$ cat src/rtl/ld_ext_gather.sv
// Gathers a two-beat memory load (low = 64-bit mantissa, high = sign/exponent)
// into one 80-bit extended-precision operand with a valid/ready handoff.
module ld_ext_gather #(
  parameter int TAG_W = 9
) (
  input  logic             clk,
  input  logic             rst,
  input  logic             flush,
  input  logic             beat_valid,
  input  logic             beat_hi,
  input  logic [63:0]      beat_data,
  input  logic [TAG_W-1:0] beat_tag,
  output logic             beat_ready,
  output logic             out_valid,
  input  logic             out_ready,
  output logic [79:0]      out_A,
  output logic [79:0]      out_An,
  output logic [TAG_W-1:0] out_tag,
  output logic             out_den,
  output logic             out_ovf,
  output logic             err
);

  typedef enum logic [1:0] {
    IDLE    = 2'd0,
    HAVE_LO = 2'd1,
    FULL    = 2'd2
  } state_t;

  state_t           state_q;
  logic [63:0]      mant_q;
  logic [15:0]      se_q;
  logic [TAG_W-1:0] tag_q;
  logic             err_q;
  logic             beat_acc_s;

  // In FULL a new beat can only enter when the held operand leaves this cycle.
  always_comb begin
    beat_ready = 1'b1;
    if (state_q == FULL) begin
      beat_ready = out_ready;
    end else begin
      beat_ready = 1'b1;
    end
  end

  assign beat_acc_s = beat_valid & beat_ready;

  // Gather FSM with operand registers and the registered protocol-error pulse.
  always_ff @(posedge clk) begin
    if (rst) begin
      state_q <= IDLE;
      mant_q  <= 64'd0;
      se_q    <= 16'd0;
      tag_q   <= {TAG_W{1'b0}};
      err_q   <= 1'b0;
    end else begin
      err_q <= 1'b0;
      if (flush) begin
        state_q <= IDLE;
      end else begin
        case (state_q)
          IDLE: begin
            if (beat_acc_s && !beat_hi) begin
              mant_q  <= beat_data;
              tag_q   <= beat_tag;
              state_q <= HAVE_LO;
            end else if (beat_acc_s && beat_hi) begin
              err_q <= 1'b1;
            end
          end
          HAVE_LO: begin
            if (beat_acc_s && beat_hi) begin
              se_q    <= beat_data[15:0];
              state_q <= FULL;
            end else if (beat_acc_s && !beat_hi) begin
              // Duplicate low beat: newest one wins, but flag the ordering fault.
              mant_q <= beat_data;
              tag_q  <= beat_tag;
              err_q  <= 1'b1;
            end
          end
          FULL: begin
            if (out_ready) begin
              if (beat_acc_s && !beat_hi) begin
                mant_q  <= beat_data;
                tag_q   <= beat_tag;
                state_q <= HAVE_LO;
              end else if (beat_acc_s && beat_hi) begin
                err_q   <= 1'b1;
                state_q <= IDLE;
              end else begin
                state_q <= IDLE;
              end
            end
          end
          default: state_q <= IDLE;
        endcase
      end
    end
  end

  assign out_valid = (state_q == FULL);
  assign out_A     = {se_q, mant_q};
  assign out_An    = ~{se_q, mant_q};
  assign out_tag   = tag_q;
  assign out_den   = (se_q[14:0] == 15'd0);
  assign out_ovf   = (se_q[14:0] == 15'h7fff);
  assign err       = err_q;

endmodule

$ cat config.mk
export PLATFORM = asap7
export DESIGN_NAME = ld_ext_gather
export DESIGN_NICKNAME = d
export VERILOG_FILES = /design/src/rtl/ld_ext_gather.sv
export SDC_FILE = /design/constraint.sdc
export NUM_CORES = 1
export LEC_CHECK = 0
export BUFFER_PORTS_ARGS = -buffer_cell BUFx2_ASAP7_75t_R
export CAP_MARGIN = 5
export CORE_UTILIZATION = 47
export CORNER = TC
export CTS_BUF_LIST = BUFx4_ASAP7_75t_R
export DETAILED_ROUTE_END_ITERATION = 10
export PLACE_DENSITY_LB_ADDON = 0.08
export SETUP_SLACK_MARGIN = 5.0
export SLEW_MARGIN = 20
export SYNTH_ARGS = -nofsm -noshare
export SYNTH_HDL_FRONTEND = slang
export SYNTH_SLANG_ARGS = --single-unit
$ cat constraint.sdc
# times in ps, capacitances in fF
create_clock -name clk -period 326 [get_ports clk]
set_input_delay 65.2 -clock clk [delete_from_list [all_inputs] [get_ports clk]]
set_output_delay 65.2 -clock clk [all_outputs]
set_load 3 [all_outputs]
==> results of run 1 <==
[power by group through the flow]
stage	registers [W]	clock network, W	logic [W]
2_1_floorplan	0.000390	0	0.0000677
3_3_place_gp	0.000380	0	0.000127
3_5_place_dp	0.000380	0	0.000129
4_1_cts	0.000366	0.000182	0.000130
5_1_grt	0.000367	0.000191	0.000135
6_report	0.000366	0.000179	0.000129
[critical path, delay by kind of cell, from the launching register on]
family | cells | cell delay (ps)
simple gates | 3 | 114
flops | 1 | 58
buf+inv | 2 | 43
[metrics by stage]
stage	TNS (ps)	setup WS [ps]	cell area, um^2
floorplan	0	36.4	54.7
global placement	0	45.0	73.8
detailed placement	0	44.0	73.8
CTS	-39.0	-20.2	75.7
global route	-56.7	-28.7	75.7
finish	-34.9	-18.5	75.7
[path summary, 6_finish.rpt]
path,startpoint,end
setup / recovery,se_q[13],out_den
hold / removal,rst,state_q[1]
setup reg to reg,state_q[1],mant_q[13]
hold reg to reg,out_tag[6],out_tag[6]
[routing by layer]
layer	up-vias	track usage (%)	part of all wire, %
M7	-	0	0
M1	1848	-	-
M4	141	6.10	14
M5	0	5.92	8.8
M6	0	0	0
M3	344	16.0	41
M2	2278	20.7	35
[cell families (layout without fill, tap and decap cells)]
logic type	count (synthesis)	after routing
AO/OA/AOI/OAI	94	94
XOR/XNOR	1	1
buffers and inverters	124	377
flip-flops	92	92
AND/OR/NAND/NOR	109	109
[placed cells by master (no fill, tap or decap), types with 3 or more instances in the layout]
cell type	netlist	layout
INVx1	95	94
INVx2	0	3
BUFx4	0	13
BUFx3	8	14
DFFHQNx1	92	92
AND3x1	3	3
OR4x1	4	4
BUFx2	12	250
NAND2x1	90	90
OA211x2	89	89
NOR2x1	3	3
[cell type report]
cell class / instances / area share [%]
Clock buffer: 13 / 1.75
Clock inverter: 3 / 0.250
Inverter: 95 / 5.51
Multi-Input combinational cell: 204 / 27.6
Sequential cell: 92 / 35.4
Tap cell: 78 / 3.01
Timing Repair Buffer: 266 / 26.5
[repair_timing]
item                       4_1_cts  5_1_grt
gates resized for setup          2        0
setup buffers                    4        0
pin swaps                        5        4
setup endpoints to repair        2        2
[cells in the mapped netlist (all sizes together)]
cell type  count
OR3            2
AOI211         1
AO21           1
OA211         89
AND2           1
OR5            2
INV           95
AND3           3
AND4           2
AOI21          1
OA21           2
OR4            4
BUF           29
NOR2           3
DFFHQN        92
AND5           2
XNOR2          1
NAND2         90
[state kept, by name (all words and copies together), names as in the netlist]
signal and flops:
state_q 2, mant_q 64, err 1, se_q 16, out_tag 9
==> results.sh, run 1 <==
export IMPL_numCtsBuffers=9
export IMPL_postCtsHoldBufs=0
export IMPL_grt_pass1_wl_mm=2.08
export IMPL_p_clk_share_pct=26.6
export IMPL_synthSimpleGateAreaFrac_pct=17.8
export IMPL_whs_ps=16.0
export IMPL_finalClockSkew_ps=2.66
export IMPL_power_frac_seq_pct=54.3
export IMPL_wl_m3_um=547
export IMPL_io_pins=253
export IMPL_route_detailed_drc=0
export IMPL_synth_top_area_share_pct=49.0
export IMPL_regArea_um2=26.8
export IMPL_drv_cap=0
export IMPL_grt_overflow=0
export IMPL_viasPerCell=6.14
export IMPL_avgSynthCellArea_um2=0.130
export IMPL_period_needed_ps=344
export IMPL_cpPeakStageDelay_ps=58
export IMPL_crit_path_end_kind="primary output"
export IMPL_synth_fa_ha_area_share_pct=0
export IMPL_die_w_um=12.8
export IMPL_rsz0062_at_grt="true"
export IMPL_p_per_area_nw_per_um2=8910
export IMPL_nets=747
export IMPL_violations="negative setup slack"
export IMPL_synth_comb_area_leader="compound AO/OA/AOI/OAI gates"
export IMPL_p_sw_share_pct=27.4
export IMPL_hpwl_mm=1.02
export IMPL_num_rows=39
export IMPL_crit_path_top_delay_cell="DFFHQNx1"
export IMPL_maxSlewViolCount=0
export IMPL_finalCritPeriodShare_pct=106
export IMPL_drive_gt1_share_pct=55.9
export IMPL_synth_area_top_cells="DFFHQNx1 49%, OA211x2 19%, NAND2x1 14%"
export IMPL_via_count=4611
export IMPL_slew_headroom_pct=44.3
export IMPL_htree_levels=3
export IMPL_synth_xor_area_share_pct=0.293
export IMPL_core_um2=113
export IMPL_grt_max_degree=135
export IMPL_start_util_pct=48.4
export IMPL_power_switching_w=0.000185
export IMPL_dp_cells=731
export IMPL_synth_seq_cells=92
export IMPL_clk_latency_ps=63
export IMPL_wirelength_mm=1.33
export IMPL_ant_nets=0
export IMPL_cts_sink_count=92
export IMPL_synth_area_um2=54.7
export IMPL_vdd_drop_max_mv=4.14
export IMPL_clock_fmax_mhz=2900
export IMPL_grt_usage_pct=9.71
export IMPL_grt_pass1_vias=4428
export IMPL_synthCells=420
export IMPL_seq_area_frac_synth_pct=49.0
export IMPL_gp_congestion=0.560
export IMPL_worst_slack_ps=-18.5
export IMPL_wl_m2_um=468
export IMPL_path_cells="BUFx3 > AND4x1 > AND5x1 > AND5x1 > BUFx3"
export IMPL_intPower_w=0.000489
export IMPL_hold_path_class="primary input to flop"
export IMPL_drt_iter0_markers=145
export IMPL_finalHoldViolCount=0
export IMPL_crit_fanout=2
export IMPL_io_buffers=252
export IMPL_finalSetupViolations=2
export IMPL_n_fill_cell=628
export IMPL_comb_power_share_pct=19.1
export IMPL_synth_compound_area_share_pct=20.0
export IMPL_area_growth_pct=38.3
export IMPL_worstSetupPathType="flop to primary output"
export IMPL_synth_top_area_cell="DFFHQNx1"
export IMPL_synth_cell_types=20
export IMPL_die_area_um2=164
export IMPL_worst_ep_required_time_ps=261
export IMPL_p_leak_nw=75.8
export IMPL_utilization_pct=66.9
export IMPL_clkSlewWorstSetupHoldPaths_ps=25
export IMPL_multiInputGateArea_um2=20.9
export IMPL_reg2reg_depth=5
export IMPL_first_pass_iters=4
export IMPL_holdPathStages=2
export IMPL_die_h_um=12.8
export IMPL_wl_per_cell_um=1.77
export IMPL_cts_tree="built"
export IMPL_cp_arrival_ps=279
export IMPL_start_kind="flop"
export IMPL_power_total_w=0.000674
export IMPL_tightest_slew_ps=178
export IMPL_root_buffer="BUFx4"
export IMPL_yosysWarnings=1
export IMPL_status="finished, violations left"
export IMPL_route_m4_wl_um=192
export IMPL_reg2reg_slack_ps=19
export IMPL_instances_no_fill=751
export IMPL_syn_num_nets=499
export IMPL_ctsLongestPathBuffers=2
export IMPL_diodes=0
Note: power is estimated with default switching activity, not from simulation.
==> run 2: changes to the inputs <==
Settings changed: ABC_AREA from default to 1, CORE_UTILIZATION 47 to 27.
Clock period 326 ps to 390 ps, I/O delays scaled along.
==> results.sh, run 2 <==
export IMPL_worst_ep_required_time_ps=312
export IMPL_route_m4_wl_um=212
export IMPL_crit_path_end_kind="primary output"
export IMPL_clkSlewWorstSetupHoldPaths_ps=30
export IMPL_final_cell_area_um2=94.1
export IMPL_wirelength_mm=1.73
export IMPL_die_h_um=18.7
export IMPL_die_area_um2=348
export IMPL_synth_xor_area_share_pct=0
export IMPL_crit_path_frequent_cell="AND4x1"
export IMPL_power_switching_w=0.000198
export IMPL_avgSynthCellArea_um2=0.145
export IMPL_n_fill_cell=1328
export IMPL_p_per_area_nw_per_um2=6530
export IMPL_intPower_w=0.000416
export IMPL_wl_per_cell_um=1.97
export IMPL_finalSetupViolations=0
export IMPL_crit_fanout=3
export IMPL_htree_levels=3
export IMPL_io_pins=253
export IMPL_via_count=5034
export IMPL_finalCritPeriodShare_pct=82.9
export IMPL_grt_pass1_wl_mm=2.61
export IMPL_grt_overflow=0
export IMPL_maxSlewViolCount=0
export IMPL_root_buffer="BUFx4"
export IMPL_drt_iter0_markers=42
export IMPL_num_rows=61
export IMPL_synth_seq_cells=92
export IMPL_hpwl_mm=1.39
export IMPL_cp_top_family="simple AND/OR/NAND/NOR gates"
export IMPL_status="finished clean"
export IMPL_viasPerCell=5.73
export IMPL_grt_usage_pct=6.04
export IMPL_synth_cell_types=24
export IMPL_cpPeakStageDelay_ps=62
export IMPL_yosysWarnings=1
export IMPL_grt_max_degree=77
export IMPL_clock_fmax_mhz=3090
export IMPL_crit_path_top_delay_cell="DFFHQNx1"
export IMPL_numCtsBuffers=9
export IMPL_power_frac_seq_pct=49.6
export IMPL_drive_gt1_share_pct=56.5
export IMPL_drv_cap=0
export IMPL_tns_ps=0
export IMPL_wl_m2_um=639
export IMPL_layout_cells_most_common="BUFx2"
export IMPL_io_buffers=252
export IMPL_path_cells="INVx1 > AND4x1 > AND4x1 > BUFx2"
export IMPL_synthArstFlopShare_pct=0
export IMPL_comb_power_share_pct=26.9
export IMPL_start_kind="flop"
export IMPL_rsz0062_at_grt="false"
export IMPL_diodes=0
export IMPL_place_area_um2=92.8
export IMPL_mostFrequentLayoutCells="252 x BUFx2, 95 x INVx1, 92 x DFFHQNx1, 89 x OAI21x1, 73 x NOR2x2"
export IMPL_largest_reg_flops=64
export IMPL_synth_area_um2=74.9
export IMPL_seq_area_frac_synth_pct=35.8
export IMPL_clk_latency_ps=64
export IMPL_synth_fa_ha_area_share_pct=0
export IMPL_first_pass_iters=3
export IMPL_synth_compound_area_share_pct=17.3
export IMPL_cts_setup_buffers=0
export IMPL_syn_num_nets=594
export IMPL_start_util_pct=27.4
export IMPL_synthCells=515
export IMPL_wl_m3_um=724
export IMPL_ctsLongestPathBuffers=2
export IMPL_tightest_slew_ps=204
export IMPL_synth_comb_area_leader="simple AND/OR/NAND/NOR gates"
export IMPL_cts_resized=0
export IMPL_synthFlopType="DFFHQNx1"
export IMPL_period_needed_ps=323
export IMPL_synth_top_area_cell="DFFHQNx1"
export IMPL_hold_path_class="primary input to flop"
export IMPL_synth_top_area_share_pct=35.8
export IMPL_finalClockSkew_ps=3.18
export IMPL_nets=833
export IMPL_synthSimpleGateAreaFrac_pct=34.1
export IMPL_die_w_um=18.7
export IMPL_postCtsHoldBufs=0
export IMPL_p_leak_nw=90.6
export IMPL_synth_area_top_cells="DFFHQNx1 36%, NOR2x2 14%, OAI21x1 14%"
export IMPL_cts_sink_count=92
export IMPL_critPathBufInv=2
export IMPL_p_sw_share_pct=32.3
export IMPL_post_synth_top_count_cell="INVx1"
export IMPL_ant_nets=0
export IMPL_slew_headroom_pct=36.3
export IMPL_core_um2=274
export IMPL_vdd_drop_max_mv=1.81
export IMPL_route_detailed_drc=0
export IMPL_cp_arrival_ps=245
export IMPL_p_clk_share_pct=23.5
export IMPL_grt_pass1_vias=5079
export IMPL_area_growth_pct=25.6
export IMPL_synth_commonest_cells="96 x INVx1, 92 x DFFHQNx1, 89 x OAI21x1"
export IMPL_cts_tree="built"
export IMPL_finalHoldViolCount=0
export IMPL_worstSetupPathType="flop to primary output"
export IMPL_largest_register="mant_q"
export IMPL_gp_congestion=0.551
[run 2: cell types whose count changed in the layout (fill, tap and decap cells not counted), sizes merged, moves of 2 or more]
| cell | delta |
|---|---|
| OR5 | -2 |
| AND4 | +7 |
| NOR2 | +72 |
| AOI21 | +19 |
| INV | +6 |
| OAI21 | +89 |
| NAND2 | -89 |
| BUF | -10 |
| NAND3 | +17 |
| OA211 | -88 |
| OR3 | -2 |
| AND2 | +73 |
| AND5 | -2 |
[run 2: path summary, 6_finish.rpt]
kind	from	endpoint	slack, ps	depth (start not counted)
setup / recovery	se_q[4]	out_ovf	67	4
hold / removal	beat_data[60]	mant_q[60]	31	3
setup reg to reg	state_q[1]	mant_q[24]	67	6
hold reg to reg	se_q[15]	se_q[15]	68	3
[run 2: cells by family (layout without fill, tap and decap cells)]
group | count (synthesis) | in the layout
AOI/OAI and AO/OA | 111 | 111
and+or+nand+nor | 181 | 181
buffers and inverters | 131 | 373
DFF | 92 | 92
[run 2: final cells by class]
class	count	area, um^2	share of cell area, %
clock inverters	5	0.379	0.403
well taps	122	3.56	3.78
flip-flops and latches	92	26.8	28.5
repair buffers	260	19.4	20.6
multi-input cells	292	38.5	40.9
inverters	99	4.51	4.79
clock buffers	9	0.919	0.976
[run 2: layer usage]
layer / share of wire, % / global-route usage [%]
M5: 8.7 / 3.57
M2: 37 / 12.1
M3: 42 / 10.7
M6: 0 / 0
M4: 12 / 3.78
M7: 0 / 0
[run 2: per-stage QoR]
step	setup WS (ps)	total power, W	utilization (%)	cells	hold slack [ps]
after CTS	57.9	0.000623	34.3	879	27.0
after global placement	79.8	0.000483	33.9	865	69.0
final	66.7	0.000614	34.3	879	31.2
after global routing	50.5	0.000635	34.3	879	25.7
after detailed placement	77.2	0.000484	33.9	865	68.4
after floorplan	133	0.000441	-	515	68.7
[run 2: power by group through the flow]
stage	clock network, W	logic (W)	registers, W
2_1_floorplan	0	0.000116	0.000325
3_3_place_gp	0	0.000166	0.000317
3_5_place_dp	0	0.000167	0.000317
4_1_cts	0.000151	0.000167	0.000305
5_1_grt	0.000158	0.000172	0.000306
6_report	0.000145	0.000165	0.000305
[run 2: worst reg2reg max path, stage delays in order (launching register included)]
cell	delay [ps]
DFFHQNx1	75
NOR2x1	33
AOI21x1	27
NAND3x2	17
BUFx10	33
AND2x4	115
NOR2x2	11
